$ cat src/rtl/ps2_rx_fifo_if.sv
// Read-side bundle of the PS/2 receiver: FIFO head, occupancy, pop/clear controls and error flags.
// slave = receiver (drives status/data), master = consumer (drives rd_en/clear_ovf).
interface ps2_rx_fifo_if #(
  parameter int DATA_W     = 8,
  parameter int FIFO_DEPTH = 8
);
  localparam int CNT_W = $clog2(FIFO_DEPTH + 1);

  logic              rd_en;
  logic              clear_ovf;
  logic [DATA_W-1:0] data_out;
  logic              valid;
  logic [CNT_W-1:0]  fifo_count;
  logic              parity_err;
  logic              frame_err;
  logic              overflow;

  modport master (
    output rd_en, clear_ovf,
    input  data_out, valid, fifo_count, parity_err, frame_err, overflow
  );

  modport slave (
    input  rd_en, clear_ovf,
    output data_out, valid, fifo_count, parity_err, frame_err, overflow
  );
endinterface

$ cat src/rtl/ps2_rx_fifo.sv
// Oversampling PS/2 device-to-host receiver with framing/timeout checks and a FWFT scan-code FIFO.
// Optional parity checking is enabled by defining PS2_PARITY_CHECK_EN.
//
//   state    | meaning
//   S_IDLE   | waiting for a start bit (data=0 on a falling edge)
//   S_DATA   | shifting in DATA_W data bits, LSB first
//   S_PARITY | sampling the parity bit
//   S_STOP   | sampling the stop bit; commit or flag the frame
module ps2_rx_fifo #(
  parameter int DATA_W         = 8,
  parameter int FIFO_DEPTH     = 8,
  parameter int SYNC_STAGES    = 2,
  parameter int TIMEOUT_CYCLES = 50000
) (
  input  logic         clk,
  input  logic         reset_n,
  input  logic         ps2_clk,
  input  logic         ps2_data,
  ps2_rx_fifo_if.slave rx
);
  localparam int PTR_W = (FIFO_DEPTH > 1) ? $clog2(FIFO_DEPTH) : 1;
  localparam int CNT_W = $clog2(FIFO_DEPTH + 1);
  localparam int BIT_W = (DATA_W > 1) ? $clog2(DATA_W) : 1;
  localparam int TMO_W = (TIMEOUT_CYCLES > 1) ? $clog2(TIMEOUT_CYCLES) : 1;

  localparam logic [BIT_W-1:0] LAST_BIT = BIT_W'(DATA_W - 1);
  localparam logic [TMO_W-1:0] TMO_LOAD = TMO_W'(TIMEOUT_CYCLES - 1);
  localparam logic [CNT_W-1:0] FULL_CNT = CNT_W'(FIFO_DEPTH);

  typedef enum logic [1:0] {S_IDLE, S_DATA, S_PARITY, S_STOP} state_t;

  state_t state, state_nxt;

  logic [SYNC_STAGES-1:0] clk_sync, data_sync;
  logic                   clk_prev;
  logic                   clk_s, data_s, fe;

  logic [DATA_W-1:0] shift_reg;
  logic [DATA_W:0]   shift_ext;
  logic [BIT_W-1:0]  bit_cnt;
  logic [TMO_W-1:0]  tmo_cnt;
  logic              commit, ferr_set, perr_set, par_ok;

  logic [DATA_W-1:0] mem [FIFO_DEPTH];
  logic [PTR_W-1:0]  wr_ptr, rd_ptr;
  logic [CNT_W-1:0]  count;
  logic              ovf_q, push, pop, full;

  // Synchronisers idle high so reset never fabricates a falling edge.
  always_ff @(posedge clk or negedge reset_n) begin
    if (!reset_n) begin
      clk_sync  <= '1;
      data_sync <= '1;
      clk_prev  <= 1'b1;
    end else begin
      clk_sync  <= {clk_sync[SYNC_STAGES-2:0], ps2_clk};
      data_sync <= {data_sync[SYNC_STAGES-2:0], ps2_data};
      clk_prev  <= clk_sync[SYNC_STAGES-1];
    end
  end

  assign clk_s     = clk_sync[SYNC_STAGES-1];
  assign data_s    = data_sync[SYNC_STAGES-1];
  assign fe        = clk_prev & ~clk_s;
  assign shift_ext = {data_s, shift_reg};

`ifdef PS2_PARITY_CHECK_EN
  logic par_bit;

  always_ff @(posedge clk or negedge reset_n) begin
    if (!reset_n)                    par_bit <= 1'b0;
    else if (fe && state == S_PARITY) par_bit <= data_s;
  end

  assign par_ok = ^{shift_reg, par_bit};
`else
  assign par_ok = 1'b1;
`endif

  always_ff @(posedge clk or negedge reset_n) begin
    if (!reset_n) state <= S_IDLE;
    else          state <= state_nxt;
  end

  always_comb begin
    state_nxt = state;
    commit    = 1'b0;
    ferr_set  = 1'b0;
    perr_set  = 1'b0;
    // Timeout only fires on a cycle without a falling edge.
    if (state != S_IDLE && !fe && tmo_cnt == '0) begin
      state_nxt = S_IDLE;
      ferr_set  = 1'b1;
    end else if (fe) begin
      unique case (state)
        S_IDLE:   if (!data_s) state_nxt = S_DATA;
        S_DATA:   if (bit_cnt == LAST_BIT) state_nxt = S_PARITY;
        S_PARITY: state_nxt = S_STOP;
        S_STOP: begin
          state_nxt = S_IDLE;
          if (!data_s)     ferr_set = 1'b1;
          else if (par_ok) commit   = 1'b1;
          else             perr_set = 1'b1;
        end
        default:  state_nxt = S_IDLE;
      endcase
    end
  end

  // Timeout is a down-counter reloaded on every edge and while idle.
  always_ff @(posedge clk or negedge reset_n) begin
    if (!reset_n) begin
      shift_reg <= '0;
      bit_cnt   <= '0;
      tmo_cnt   <= '0;
    end else begin
      if (fe || state == S_IDLE) tmo_cnt <= TMO_LOAD;
      else if (tmo_cnt != '0)    tmo_cnt <= tmo_cnt - TMO_W'(1);

      if (fe && state == S_IDLE) bit_cnt <= '0;
      if (fe && state == S_DATA) begin
        shift_reg <= shift_ext[DATA_W:1];
        bit_cnt   <= bit_cnt + BIT_W'(1);
      end
    end
  end

  assign full = (count == FULL_CNT);
  assign pop  = rx.rd_en && (count != '0);
  assign push = commit && (!full || pop);

  always_ff @(posedge clk) begin
    if (push) mem[wr_ptr] <= shift_reg;
  end

  always_ff @(posedge clk or negedge reset_n) begin
    if (!reset_n) begin
      wr_ptr <= '0;
      rd_ptr <= '0;
      count  <= '0;
      ovf_q  <= 1'b0;
    end else begin
      if (push) wr_ptr <= wr_ptr + PTR_W'(1);
      if (pop)  rd_ptr <= rd_ptr + PTR_W'(1);
      unique case ({push, pop})
        2'b10:   count <= count + CNT_W'(1);
        2'b01:   count <= count - CNT_W'(1);
        default: count <= count;
      endcase
      // A new overflow event takes priority over a simultaneous clear.
      if (commit && full && !pop) ovf_q <= 1'b1;
      else if (rx.clear_ovf)      ovf_q <= 1'b0;
    end
  end

  assign rx.valid      = (count != '0);
  assign rx.fifo_count = count;
  assign rx.data_out   = (count != '0) ? mem[rd_ptr] : '0;
  assign rx.frame_err  = ferr_set;
  assign rx.overflow   = ovf_q;
`ifdef PS2_PARITY_CHECK_EN
  assign rx.parity_err = perr_set;
`else
  assign rx.parity_err = 1'b0;
`endif
endmodule

$ cat src/flat_wrapper.sv
// flat-port wrapper written by rule: the top's interface ports become plain ports
module ps2_rx_fifo_flat 
#(
  parameter int DATA_W         = 8,
  parameter int FIFO_DEPTH     = 8,
  parameter int SYNC_STAGES    = 2,
  parameter int TIMEOUT_CYCLES = 50000
)
  (clk, reset_n, ps2_clk, ps2_data, rx_rd_en, rx_clear_ovf, rx_data_out, rx_valid, rx_fifo_count, rx_parity_err, rx_frame_err, rx_overflow);
  ps2_rx_fifo_if #(.DATA_W(DATA_W), .FIFO_DEPTH(FIFO_DEPTH)) rx_i ();
  input  logic clk;
  input  logic reset_n;
  input  logic ps2_clk;
  input  logic ps2_data;
  input wire logic [$bits(rx_i.rd_en)-1:0] rx_rd_en;
  input wire logic [$bits(rx_i.clear_ovf)-1:0] rx_clear_ovf;
  output wire logic [$bits(rx_i.data_out)-1:0] rx_data_out;
  output wire logic [$bits(rx_i.valid)-1:0] rx_valid;
  output wire logic [$bits(rx_i.fifo_count)-1:0] rx_fifo_count;
  output wire logic [$bits(rx_i.parity_err)-1:0] rx_parity_err;
  output wire logic [$bits(rx_i.frame_err)-1:0] rx_frame_err;
  output wire logic [$bits(rx_i.overflow)-1:0] rx_overflow;
  assign rx_i.rd_en = rx_rd_en;
  assign rx_i.clear_ovf = rx_clear_ovf;
  assign rx_data_out = rx_i.data_out;
  assign rx_valid = rx_i.valid;
  assign rx_fifo_count = rx_i.fifo_count;
  assign rx_parity_err = rx_i.parity_err;
  assign rx_frame_err = rx_i.frame_err;
  assign rx_overflow = rx_i.overflow;
  ps2_rx_fifo #(.DATA_W(DATA_W), .FIFO_DEPTH(FIFO_DEPTH), .SYNC_STAGES(SYNC_STAGES), .TIMEOUT_CYCLES(TIMEOUT_CYCLES)) u_core (.clk(clk), .reset_n(reset_n), .ps2_clk(ps2_clk), .ps2_data(ps2_data), .rx(rx_i));
endmodule
$ cat config.mk
export PLATFORM = asap7
export DESIGN_NAME = ps2_rx_fifo_flat
export DESIGN_NICKNAME = d
export VERILOG_FILES = /design/src/rtl/ps2_rx_fifo_if.sv /design/src/rtl/ps2_rx_fifo.sv /design/src/flat_wrapper.sv
export SDC_FILE = /design/constraint.sdc
export NUM_CORES = 1
export LEC_CHECK = 0
export ABC_CLOCK_PERIOD_IN_PS = 370
export BUFFER_PORTS_ARGS = -buffer_cell BUFx2_ASAP7_75t_R
export CORE_MARGIN = 0.5
export CORE_UTILIZATION = 60
export CORNER = TC
export CTS_CLUSTER_DIAMETER = 5
export DETAILED_ROUTE_END_ITERATION = 8
export GPL_ROUTABILITY_DRIVEN = 0
export MAX_ROUTING_LAYER = M5
export PLACE_DENSITY = 0.78
export SKIP_LAST_GASP = 1
export SLEW_MARGIN = 40
export SYNTH_ARGS = -nofsm -noshare
export SYNTH_HDL_FRONTEND = slang
export SYNTH_SLANG_ARGS = --single-unit
$ cat constraint.sdc
# times in ps, capacitances in fF
create_clock -name clk -period 370 [get_ports clk]
set_input_delay 55.5 -clock clk [delete_from_list [all_inputs] [get_ports clk]]
set_output_delay 55.5 -clock clk [all_outputs]
set_load 0.5 [all_outputs]
# Yosys cells after proc, flatten, opt, wreduce, memory -nomap -nowiden

Memories as Yosys holds them, arrays and structs flattened.
Cells that the tools add are included.

Register bits: 45
Bits in writable memories: 64
Bits of input ports: 6
Output and inout bits: 16
Word-level logic and storage cells: 76
Memories kept: 1

Memories:

| name       | words | bits a word | rd ports | clocked after Yosys merged registers in | wr ports | line              | RTL |
|---|---|---|---|---|---|---|---|
| u_core.mem | 8     | 8           | 1        | 0                                       | 1        | ps2_rx_fifo.sv:44 | `logic [DATA_W-1:0] mem [FIFO_DEPTH];` |

Add/subtract/negate cells: 6
Eq/ne operators: 9
Mux-type cells: 23
Bitwise operators: 2
Reductions and logical operators: 24

Operator list:

| kind                                                                   | count |
|---|---|
| 16-bit 2-to-1 mux                                                      | 2 |
| 16-bit logical NOT                                                     | 1 |
| 16-bit nonzero test                                                    | 1 |
| 16-bit by 1-bit subtractor with 16-bit output (second input constant)  | 1 |
| 1-bit 2-to-1 mux                                                       | 12 |
| 2-bit nonzero test                                                     | 6 |
| 3-bit by 1-bit adder with 3-bit output (second input constant)         | 3 |
| 1-bit logical AND                                                      | 8 |
| 2-bit 2-to-1 mux                                                       | 4 |
| 8-bit 2-to-1 mux                                                       | 1 |
| 2-bit case mux with 4 select lines                                     | 1 |
| 4-bit case mux with 2 select lines                                     | 1 |
| 2-bit equality test (second input constant)                            | 3 |
| 3-bit 2-to-1 mux                                                       | 2 |
| 4-bit by 1-bit adder with 4-bit output (second input constant)         | 1 |
| 2-bit by 1-bit equality test with 1-bit output (second input constant) | 2 |
| 4-bit equality test (second input constant)                            | 1 |
| 4-bit nonzero test                                                     | 1 |
| 4-bit by 1-bit subtractor with 4-bit output (second input constant)    | 1 |
| 3-bit equality test (second input constant)                            | 1 |
| 1-bit logical NOT                                                      | 3 |
| 3-bit by 1-bit != test with 1-bit output (second input constant)       | 1 |
| 3-bit != test (second input constant)                                  | 1 |
| 3-bit AND reduction                                                    | 1 |
| other kinds (4)                                                        | 5 |

# Depth between registers and ports, before layout

Gate-level depths: netlist (run 1).

Depth after elaboration: 9
Mapped depth: 9
Mapped depth without buffers: 7

# Worst setup path before layout (run 1)

OpenSTA, ideal clock, no wires.

Path type: register to register
Start point: register u_core.state[1]
End point: register u_core.count[2], in the netlist u_core.rx.fifo_count[2]
Setup time: 8.7 ps
Arrival: 301.7 ps
Data required time: 361.3 ps
Slack: 59.6 ps
Cell stages (with the launch flop): 9
Path buffers: 1
Period minus slack after synthesis: 310.4 ps
Cells stage by stage: DFFASRHQNx1 INVx1 AND5x2 BUFx6f NOR2x1 FAx1 AND4x1 AO21x1 XNOR2x2

Longest elaborated chain between the ends: 7
Elaborated cells between the ends (all ways): 12
Those cells by class: eq/ne: 3; mux: 4; reduce/logical: 5

RTL lines:

| what                                                                                         | line                                 | RTL |
|---|---|---|
| from (decl)                                                                                  | ps2_rx_fifo.sv:32                    | `state_t state, state_nxt;` |
| from (signal assigned)                                                                       | ps2_rx_fifo.sv:82                    | `else state <= state_nxt;` |
| 2-bit equality test / 2-bit nonzero test (equally long branches)                             | --                                   |  |
| 1-bit 2-to-1 mux / 1-bit logical AND (equally long branches)                                 | ps2_rx_fifo.sv:95, ps2_rx_fifo.sv:91 |  |
| 1-bit 2-to-1 mux / 1-bit logical AND (equally long branches)                                 | ps2_rx_fifo.sv:94, ps2_rx_fifo.sv:91 |  |
| 1-bit 2-to-1 mux *                                                                           | ps2_rx_fifo.sv:91                    | `if (state != S_IDLE && !fe && tmo_cnt == '0) begin` |
| 1-bit logical AND *                                                                          | ps2_rx_fifo.sv:130                   | `assign push = commit && (!full \|\| pop);` |
| 2-bit by 1-bit equality test with 1-bit output / 2-bit equality test (equally long branches) | ps2_rx_fifo.sv:145                   | `unique case ({push, pop})` |
| 4-bit case mux with 2 select lines / 2-bit nonzero test (equally long branches)              | --                                   |  |
| to (signal assigned)                                                                         | ps2_rx_fifo.sv:146                   | `2'b10: count <= count + CNT_W'(1);` |
| to (signal assigned)                                                                         | ps2_rx_fifo.sv:147                   | `2'b01: count <= count - CNT_W'(1);` |
| to (signal assigned)                                                                         | ps2_rx_fifo.sv:148                   | `default: count <= count;` |
| to (decl)                                                                                    | ps2_rx_fifo.sv:46                    | `logic [CNT_W-1:0] count;` |

Every way passes the cells marked *; elsewhere a longest branch is shown, timed or not.
A chain may end at the register's enable or synchronous reset.

# Worst setup path after layout (run 1)

Start point: register u_core.rd_ptr[0]
End point: output port rx_data_out[0]

Longest elaborated chain between the ends: 2

RTL lines:

| what                   | line               | RTL |
|---|---|---|
| from (decl)            | ps2_rx_fifo.sv:45  | `logic [PTR_W-1:0] wr_ptr, rd_ptr;` |
| from (signal assigned) | ps2_rx_fifo.sv:144 | `if (pop) rd_ptr <= rd_ptr + PTR_W'(1);` |
| memory read 8 x 8 bit  | --                 |  |
| 8-bit 2-to-1 mux       | ps2_rx_fifo.sv:158 | `assign rx.data_out = (count != '0) ? mem[rd_ptr] : '0;` |
| to (decl)              | flat_wrapper.sv:17 | `output wire logic [$bits(rx_i.data_out)-1:0] rx_data_out;` |

Every way passes these cells.

==> impl_metrics.env, run 1 <==
export IMPL_max_slew_margin_pct=62.65
export IMPL_drt_pre_antenna_iters=4
export IMPL_crit_path_start_kind="register"
export IMPL_buffer_ports_inserted=20
export IMPL_pin_count=22
export IMPL_number_of_inserted_filler_cells_in_the_final_layout=649
export IMPL_via_count=5215
export IMPL_final_net_count=655
export IMPL_initial_core_utilization_pct=61.22
export IMPL_cp_buffers_inverters=3
export IMPL_first_global_vias=4572
export IMPL_hold_class="primary input to async pin"
export IMPL_asyncSetResetFlopFracSynth_pct=41.28
export IMPL_m4_length_microns=123
export IMPL_detail_route_drc_violations=0
export IMPL_numCtsBuffers=9
export IMPL_sequence_of_cells_on_the_critical_path="BUFx6f -> BUFx12f -> NAND2x1 -> OA211x2 -> OR3x1 -> AND3x1 -> BUFx2"
export IMPL_intPower_uw=725.5
export IMPL_num_rows=42
export IMPL_regToRegSetupSlack_ps=42
export IMPL_power_per_cell_area_nw_per_um2=12970
export IMPL_syn_cell_area_sq_um=79.48
export IMPL_yosys_cell_count_top_type="NAND2x1_ASAP7_75t_R"
export IMPL_multi_input_area_sq_um=38.11
export IMPL_synth_xor_area_share_pct=2.623
export IMPL_power_frac_seq_pct=43.3
export IMPL_clk_latency_ps=67
export IMPL_finalHoldViolCount=0
export IMPL_netlist_top_cells_count="NAND2x1_ASAP7_75t_R (65), DFFHQNx1_ASAP7_75t_R (64), AOI21x1_ASAP7_75t_R (62), AND2x2_ASAP7_75t_R (61), INVx1_ASAP7_75t_R (50)"
export IMPL_gr_usage_all_layers_pct=14.96
export IMPL_cellLeakagePower_uw=0.07645
export IMPL_clkPwrFrac_pct=16.1
export IMPL_root_buffer="BUFx4_ASAP7_75t_R"
export IMPL_timing_critical_path_fanout_max=11
export IMPL_synth_comb_area_leader="simple AND/OR/NAND/NOR gates"
export IMPL_clock_tree_htree_level_count=3
export IMPL_synth_top_area_cell="DFFHQNx1_ASAP7_75t_R"
export IMPL_count_of_maximum_capacitance_violations=0
export IMPL_worst_r2r_endpoint="u_core.rx.fifo_count[2]$_DFFE_PN0P_"
export IMPL_routedWlPerCell_microns=1.978
export IMPL_dp_worst_setup_slack_ps=35.05
export IMPL_yosys_register_bits=109
export IMPL_worst_slew_pin_slew_ps=119.5
export IMPL_synth_cells=572
export IMPL_p_comb_share_pct=40.6
export IMPL_sequential_to_total_area_share_from_yosys_stat_pct=44.95
export IMPL_synth_lib_cells_used_distinct=35
export IMPL_period_minus_slack_ps=366.0
export IMPL_synth_compound_area_share_pct=19.83
export IMPL_timing_final_ws_setup_ps=3.973
export IMPL_dp_hpwl_microns=971.7
export IMPL_finalWirelength_mm=1.458
export IMPL_detail_route_iter0_violations=169
export IMPL_setup_viol=0
export IMPL_area_growth_syn_to_layout_pct=11.13
export IMPL_synth_ff_type="DFFHQNx1_ASAP7_75t_R"
export IMPL_p_sw_share_pct=36.66
export IMPL_cts_tree="done"
export IMPL_n_antenna_cell=0
export IMPL_status="completed"
export IMPL_ff_latch_area_sq_um=35.72
export IMPL_fmaxAchievable_ghz=2.732
export IMPL_die_width_microns=12.51
export IMPL_setup_repair_after_global_routing_missed_its_margin="yes"
export IMPL_worst_r2r_cell_count=8
export IMPL_synthDominantCellAreaShare_pct=23.48
export IMPL_timing_worst_setup_path_type="register to output pin"
export IMPL_critical_path_arrival_ps=311
export IMPL_yosysWarningCount=1
export IMPL_tns_ps=0
export IMPL_cts_root_to_sink_buffers=2
export IMPL_netSwitchingPower_uw=420.0
export IMPL_grt_max_degree=47
export IMPL_slew_violations=0
export IMPL_irDropWorstVdd_v=0.003853
export IMPL_critical_path_top_delay_family="flip-flops"
export IMPL_wire_length_of_the_first_global_routing_pass_mm=2.211
export IMPL_post_route_period_util_pct=98.93
export IMPL_cts_clk_slew_worst_paths_ps=29
export IMPL_tritoncts_num_sinks=109
export IMPL_routed_wl_m3_microns=753
export IMPL_critPathMaxStageDelay_ps=72
export IMPL_ant_nets=0
export IMPL_grt_ovfl_total=0
export IMPL_dieHeight_microns=12.51
export IMPL_required_ps=315
export IMPL_setup_worst_path_end_class="output pin"
export IMPL_placeableCoreArea_sq_um=129.8
export IMPL_largest_register_ffs=64
export IMPL_final_layout_size_suffix_gt1_share_pct=35.22
export IMPL_post_synthesis_share_of_cell_area_spent_on_full_adders_half_adders_and_majority_gates_pct=0.2568
export IMPL_detail_route_wirelength_m2_microns=562
export IMPL_worst_r2r_startpoint="u_core.state[0]$_DFFE_PN0P_"
export IMPL_synth_simple_gate_area_share_pct=25.06
export IMPL_die_area_sq_um=156.5
export IMPL_viasPerCell=7.076
export IMPL_timing_clock_skew_ps=4.294
export IMPL_yosys_top_cells_area="DFFHQNx1_ASAP7_75t_R (23%), DFFASRHQNx1_ASAP7_75t_R (21%), AOI21x1_ASAP7_75t_R (9.1%)"
export IMPL_avgSynthCellArea_sq_um=0.1389
export IMPL_critical_path_slowest_cell="DFFASRHQNx1_ASAP7_75t_R"
how the worst max path moves through the flow:
stage	startpoint	endpoint	slack [ps]	cells after the start
2_1_floorplan	u_core.state[1]$_DFFE_PN0P_	u_core.rx.fifo_count[2]$_DFFE_PN0P_	60	8
3_3_place_gp	u_core.state[0]$_DFFE_PN0P_	u_core.rx.fifo_count[2]$_DFFE_PN0P_	42	7
3_5_place_dp	u_core.state[0]$_DFFE_PN0P_	u_core.rx.fifo_count[2]$_DFFE_PN0P_	35	7
4_1_cts	u_core.rd_ptr[0]$_DFFE_PN0P_	rx_data_out[4]	0.2	6
5_1_grt	u_core.rd_ptr[0]$_DFFE_PN0P_	rx_data_out[0]	-7	7
6_report	u_core.rd_ptr[0]$_DFFE_PN0P_	rx_data_out[0]	4	7
through the flow:
step	instances	cell area, sq um	hold slack (ps)	util, %	power (uW)
after floorplan	616	81.40	28.83	-	838.0
after global placement	688	82.71	47.47	63.71	900.7
after detailed placement	690	83.18	48.36	64.07	909.0
after CTS	714	85.50	0.4489	65.86	1084
after global routing	737	88.33	2.703	68.04	1178
final	737	88.33	7.523	68.04	1146
logic make-up (layout without fill, tap and decap cells):
group,after synthesis,after routing
AOI/OAI and AO/OA,140,140
xor gates and xnor gates,13,13
adders and majority gates,1,1
buffers and inverters,93,130
DFF,109,109
other,2,46
and+or+nand+nor,214,214
power by group through the flow:
| stage | combinational [uW] | sequential [uW] | clock [uW] |
|---|---|---|---|
| finish | 465 | 496 | 184 |
| global route | 483 | 500 | 196 |
| CTS | 404 | 495 | 185 |
| detailed placement | 396 | 513 | 0 |
| global placement | 388 | 512 | 0 |
| floorplan | 385 | 453 | 0 |
what timing repair did:
action                                 CTS  global route
setup endpoints to repair                1             9
cloned                                   0             4
hold buffers                             6             2
endpoints found under the hold margin   13             2
setup buffers                            2            17
pin swaps                                0             4
resized for setup                        2            21
metal layers:
metal / global-route usage (%) / part of all wire [%] / up-vias
M1: - / - / 2019
M3: 23.78 / 52 / 277
M4: 2.556 / 8.4 / 24
M5: 2.634 / 1.3 / 0
M7: - / 0 / -
M6: - / 0 / 0
M2: 27.29 / 39 / 2895
tightest hold or removal path: cells and delay by family:
family / cells / cell delay, ps
buffers and inverters: 3 / 50
area by class of cell:
cell class                 instances  area share, %
clock buffer                      13          1.651
clock inverter                     3         0.2476
inverter                          55          2.872
multi-input combinational        368          43.15
sequential                       109          40.44
tap                               84          2.773
tie                               46          2.278
timing repair buffer              59          6.586
placed cells by master, fill, tap and decap left out, types with 24 or more instances in the layout:
cell	n
DFFHQNx1_ASAP7_75t_R	64
NAND2x1_ASAP7_75t_R	63
OA211x2_ASAP7_75t_R	33
TIEHIx1_ASAP7_75t_R	45
DFFASRHQNx1_ASAP7_75t_R	45
OA21x2_ASAP7_75t_R	28
BUFx3_ASAP7_75t_R	24
OR3x1_ASAP7_75t_R	25
AOI21x1_ASAP7_75t_R	62
AND3x1_ASAP7_75t_R	24
BUFx2_ASAP7_75t_R	28
INVx1_ASAP7_75t_R	49
AND2x2_ASAP7_75t_R	61
Power figures use the tool's default switching activity.
==> run 2, diff against run 1 <==
Settings changed: ABC_CLOCK_PERIOD_IN_PS 370 to 300, CORE_UTILIZATION 60 to 56, PLACE_DENSITY 0.78 to 0.76.
Clock period 370 ps to 300 ps, I/O delays scaled along.
==> run 2 against run 1 <==
The flow now finishes with violations (setup timing). Setup slack got worse by 58 ps. Register-to-register slack got worse by 37 ps. Die area rose by 6.6%. Sequential share of layout area fell by 1.4 points. Sequential power rose by 20%. Core utilization fell by 1.5 points. Count of clock-buffer cells in the layout did not move. Clock skew rose by 0.55 ps. Hold slack got worse by 5.7 ps.
==> impl_metrics.env, run 2 (same netlist as run 1, synthesis figures left out) <==
export IMPL_setup_repair_after_global_routing_missed_its_margin="yes"
export IMPL_grt_ovfl_total=0
export IMPL_finalWirelength_mm=1.450
export IMPL_clk_latency_ps=67
export IMPL_dp_worst_setup_slack_ps=7.000
export IMPL_crit_path_start_kind="register"
export IMPL_timing_critical_path_fanout_max=17
export IMPL_power_frac_seq_pct=39.8
export IMPL_buffer_ports_inserted=20
export IMPL_power_per_cell_area_nw_per_um2=16280
export IMPL_critical_path_arrival_ps=309
export IMPL_routedWlPerCell_microns=1.895
export IMPL_drt_pre_antenna_iters=2
export IMPL_slew_violations=0
export IMPL_die_area_sq_um=166.7
export IMPL_final_cells=765
export IMPL_placeableCoreArea_sq_um=137.3
export IMPL_gr_usage_all_layers_pct=14.80
export IMPL_n_antenna_cell=0
export IMPL_grt_use_m3_pct=24.59
export IMPL_die_width_microns=12.91
export IMPL_totalPowerFinal_uw=1488
export IMPL_initial_core_utilization_pct=57.88
export IMPL_cts_clk_slew_worst_paths_ps=29
export IMPL_cts_root_to_sink_buffers=2
export IMPL_hold_worst_slack_ps=1.782
export IMPL_first_global_vias=5002
export IMPL_p_sw_share_pct=35.32
export IMPL_dp_hpwl_microns=969.8
export IMPL_timing_worst_setup_path_type="register to output pin"
export IMPL_area_growth_syn_to_layout_pct=14.99
export IMPL_worst_r2r_cell_count=6
export IMPL_setup_worst_path_end_class="output pin"
export IMPL_via_count=5305
export IMPL_hold_class="primary input to async pin"
export IMPL_numCtsBuffers=9
export IMPL_viasPerCell=6.935
export IMPL_count_of_maximum_capacitance_violations=0
export IMPL_m2_usage_pct=25.55
export IMPL_use_m4_pct=1.963
export IMPL_num_rows=43
export IMPL_clock_tree_htree_level_count=3
export IMPL_finalHoldViolCount=0
export IMPL_required_ps=255
export IMPL_setup_viol=9
export IMPL_tritoncts_num_sinks=109
export IMPL_dieHeight_microns=12.91
export IMPL_dp_cells=717
export IMPL_period_minus_slack_ps=354.0
export IMPL_critPathMaxStageDelay_ps=62
export IMPL_grt_max_degree=37
export IMPL_cellLeakagePower_uw=0.08263
export IMPL_fmaxAchievable_ghz=2.825
export IMPL_layout_common_cells="NAND2x1_ASAP7_75t_R (64), DFFHQNx1_ASAP7_75t_R (64), AOI21x1_ASAP7_75t_R (62)"
export IMPL_detail_route_iter0_violations=117
export IMPL_sequence_of_cells_on_the_critical_path="BUFx6f -> BUFx24 -> NAND2x1 -> OA211x2 -> OR3x1 -> AND3x1 -> BUFx2"
export IMPL_p_comb_share_pct=43.2
export IMPL_layout_core_utilization_pct=66.56
export IMPL_timing_clock_skew_ps=4.843
export IMPL_post_route_period_util_pct=118.0
export IMPL_timing_final_ws_setup_ps=-53.98
export IMPL_largest_register_ffs=64
export IMPL_root_buffer="BUFx4_ASAP7_75t_R"
export IMPL_intPower_uw=962.3
export IMPL_worst_slew_pin_slew_ps=170.1
export IMPL_status="finished, violations left"
export IMPL_violated_checks="setup timing"
export IMPL_max_slew_margin_pct=46.84
export IMPL_critical_path_slowest_cell="DFFASRHQNx1_ASAP7_75t_R"
export IMPL_final_net_count=681
export IMPL_irDropWorstVdd_v=0.006035
export IMPL_cts_tree="done"
export IMPL_pin_count=22
export IMPL_detail_route_drc_violations=0
export IMPL_grt_busiest_layer="M2"
export IMPL_netSwitchingPower_uw=525.5
export IMPL_ant_nets=0
export IMPL_clkPwrFrac_pct=16.9
export IMPL_final_layout_size_suffix_gt1_share_pct=38.00
export IMPL_wire_length_of_the_first_global_routing_pass_mm=2.382
-- run 2: repair_timing --
| action | in CTS | in global routing |
|---|---|---|
| pin swaps | 5 | 11 |
| setup endpoints to repair | 9 | 46 |
| gates cloned | 4 | 0 |
| endpoints found under the hold margin | 3 | 1 |
| setup buffers | 10 | 12 |
| resized for setup | 4 | 7 |
| hold buffers | 6 | 1 |
-- run 2: cell type report --
class                   instances  area, sq um
multi-input cells             368        38.11
repair buffers                 85        8.544
clock buffers                  13        1.706
flip-flops and latches        109        35.72
clock inverters                 3       0.2187
inverters                      55        2.566
fillers                       676        45.91
well taps                      86        2.508
tie cells                      46        2.012
-- run 2: critical path: cells and delay by family (launching register included) --
| kind | cells | cell delay [ps] |
|---|---|---|
| DFF | 1 | 62 |
| AOI/OAI and AO/OA | 1 | 39 |
| buffers and inverters | 3 | 68 |
| and+or+nand+nor | 3 | 61 |
-- run 2: routing by layer --
layer	wire (microns)	part of all wire, %
M7	0	0
M6	0	0
M5	28	1.9
M4	115	7.9
M3	773	53
M2	533	37
-- run 2: power groups by stage --
stage	logic, uW	clock network (uW)	registers, uW
3_5_place_dp	550	0	613
2_1_floorplan	475	0	559
4_1_cts	626	254	593
5_1_grt	670	265	598
3_3_place_gp	545	0	612
6_report	643	252	593
-- run 2: worst paths after layout --
path | endpoint | slack (ps) | startpoint
worst max-delay path | rx_data_out[5] | -54 | u_core.rd_ptr[0]$_DFFE_PN0P_
worst min-delay path | u_core.rx.overflow$_DFFE_PN0P_ | 2 | reset_n
worst max register to register | u_core.mem[1][6]$_DFFE_PP_ | 5 | u_core.state[1]$_DFFE_PN0P_
worst min register to register | u_core.data_sync[1]$_DFF_PN1_ | 46 | u_core.data_sync[0]$_DFF_PN1_
max in group asynchronous | u_core.rd_ptr[2]$_DFFE_PN0P_ | 213 | reset_n
min in group clk | u_core.clk_sync[0]$_DFF_PN1_ | 7 | ps2_clk
-- run 2: stage by stage --
step / TNS [ps] / instance area (sq um)
6_report: -447.2 / 91.39
5_1_grt: -525.9 / 91.39
4_1_cts: -464.0 / 89.97
3_5_place_dp: 0 / 85.56
3_3_place_gp: 0 / 85.56
2_1_floorplan: 0 / 81.47
==> run 3, diff against run 2 <==
Settings changed: SKIP_CTS_REPAIR_TIMING set to 1.
==> run 3 against run 2 <==
The run still ends with setup timing unresolved. Die area is the same. Design area shrank 1.1%. Core utilization shrank 0.71 points. Critical path type unchanged. Largest cell class unchanged. Largest power group unchanged. Highest routed layer unchanged.
==> impl_metrics.env, run 3 (same netlist as run 1, synthesis figures left out) <==
export IMPL_buffer_ports_inserted=20
export IMPL_detail_route_iter0_violations=99
export IMPL_die_width_microns=12.91
export IMPL_tritoncts_num_sinks=109
export IMPL_required_ps=255
export IMPL_clk_latency_ps=67
export IMPL_drt_pre_antenna_iters=4
export IMPL_via_count=5229
export IMPL_hold_worst_slack_ps=2.006
export IMPL_cts_root_to_sink_buffers=2
export IMPL_final_net_count=674
export IMPL_post_route_period_util_pct=121.1
export IMPL_violated_checks="setup timing"
export IMPL_totalPowerFinal_uw=1474
export IMPL_regToRegSetupSlack_ps=6
export IMPL_cts_tree="done"
export IMPL_final_cells=758
export IMPL_setup_repair_after_global_routing_missed_its_margin="yes"
export IMPL_initial_core_utilization_pct=57.88
export IMPL_viasPerCell=6.898
export IMPL_pin_count=22
export IMPL_largest_register_ffs=64
export IMPL_crit_path_start_kind="register"
export IMPL_root_buffer="BUFx4_ASAP7_75t_R"
export IMPL_worst_r2r_endpoint="u_core.mem[1][6]$_DFFE_PP_"
export IMPL_slew_violations=0
export IMPL_gr_usage_all_layers_pct=13.82
export IMPL_worst_slew_pin_slew_ps=170.3
export IMPL_worst_r2r_cell_count=6
export IMPL_num_rows=43
export IMPL_count_of_maximum_capacitance_violations=0
export IMPL_cts_clk_slew_worst_paths_ps=29
export IMPL_irDropWorstVdd_v=0.004552
export IMPL_routed_wl_m3_microns=764
export IMPL_finalWirelength_mm=1.429
export IMPL_m4_length_microns=111
export IMPL_ant_nets=0
export IMPL_timing_worst_setup_path_type="register to output pin"
export IMPL_die_area_sq_um=166.7
export IMPL_grt_max_degree=68
export IMPL_grt_ovfl_total=0
export IMPL_fmaxAchievable_ghz=2.752
export IMPL_detail_route_wirelength_m2_microns=526
export IMPL_dp_hpwl_microns=969.8
export IMPL_cellLeakagePower_uw=0.08051
export IMPL_dieHeight_microns=12.91
export IMPL_setup_worst_path_end_class="output pin"
export IMPL_number_of_inserted_filler_cells_in_the_final_layout=675
export IMPL_period_minus_slack_ps=363.4
export IMPL_area_growth_syn_to_layout_pct=13.76
export IMPL_power_per_cell_area_nw_per_um2=16300
export IMPL_numCtsBuffers=9
export IMPL_dp_cells=717
export IMPL_timing_clock_skew_ps=5.083
export IMPL_worst_r2r_startpoint="u_core.state[1]$_DFFE_PN0P_"
export IMPL_final_layout_size_suffix_gt1_share_pct=36.90
export IMPL_dp_worst_setup_slack_ps=7.000
export IMPL_placeableCoreArea_sq_um=137.3
export IMPL_timing_final_ws_setup_ps=-63.41
export IMPL_tns_ps=-512.8
export IMPL_status="finished, violations left"
export IMPL_detail_route_drc_violations=0
export IMPL_max_slew_margin_pct=46.78
export IMPL_layout_common_cells="NAND2x1_ASAP7_75t_R (64), DFFHQNx1_ASAP7_75t_R (64), AOI21x1_ASAP7_75t_R (62)"
export IMPL_first_global_vias=4803
export IMPL_finalHoldViolCount=0
export IMPL_routedWlPerCell_microns=1.885
export IMPL_timing_critical_path_fanout_max=17
export IMPL_launch_point_of_the_critical_path="u_core.rd_ptr[0]$_DFFE_PN0P_"
export IMPL_setup_viol=9
export IMPL_wire_length_of_the_first_global_routing_pass_mm=2.234
export IMPL_hold_class="primary input to async pin"
export IMPL_n_antenna_cell=0
export IMPL_critical_path_arrival_ps=318
export IMPL_clock_tree_htree_level_count=3
run 3: changes by cell type in the layout (fill, tap and decap cells not counted), sizes merged:
cell  previous run  this run
BUF             98        91
run 3: how the worst max path moves through the flow:
| stage | end | cells after the start |
|---|---|---|
| 6_report | rx_data_out[0] | 6 |
| 5_1_grt | rx_data_out[0] | 6 |
| 4_1_cts | rx_data_out[4] | 6 |
| 3_5_place_dp | u_core.mem[3][3]$_DFFE_PP_ | 5 |
| 3_3_place_gp | u_core.mem[3][1]$_DFFE_PP_ | 5 |
| 2_1_floorplan | u_core.rx.fifo_count[2]$_DFFE_PN0P_ | 8 |
run 3: area by class of cell:
class / count / area, sq um / area share [%]
tie cells: 46 / 2.012 / 2.225
flip-flops and latches: 109 / 35.72 / 39.51
clock inverters: 3 / 0.2187 / 0.2419
repair buffers: 78 / 7.611 / 8.418
multi-input cells: 368 / 38.10 / 42.14
inverters: 55 / 2.537 / 2.806
well taps: 86 / 2.508 / 2.774
clock buffers: 13 / 1.706 / 1.887
run 3: where the power goes:
part	internal (uW)	leakage (uW)	total, uW	switching (uW)
registers	501	0.0218	595	94.0
logic	339	0.0562	627	288
clock network	112	0.00246	252	140
total	952	0.0805	1470	522
run 3: worst max-delay path, cell delays in order (launching register included):
cell                     delay [ps]
DFFASRHQNx1_ASAP7_75t_R          82
BUFx3_ASAP7_75t_R                35
BUFx16f_ASAP7_75t_R              26
OA211x2_ASAP7_75t_R              32
OR3x1_ASAP7_75t_R                34
AND3x1_ASAP7_75t_R               20
BUFx2_ASAP7_75t_R                18
run 3: through the flow:
stage                     area [sq um]  util [%]
final                            90.41     65.85
after global routing             90.41     65.85
after CTS                        87.48     63.71
after detailed placement         85.56     62.31
after global placement           85.56     62.31
after floorplan                  81.47         -
run 3: per-layer routing:
metal | global-route usage [%] | share of wire (%)
M5 | 3.138 | 1.9
M4 | 1.842 | 7.8
M2 | 24.03 | 37
M3 | 22.67 | 53
M6 | - | 0
M7 | - | 0
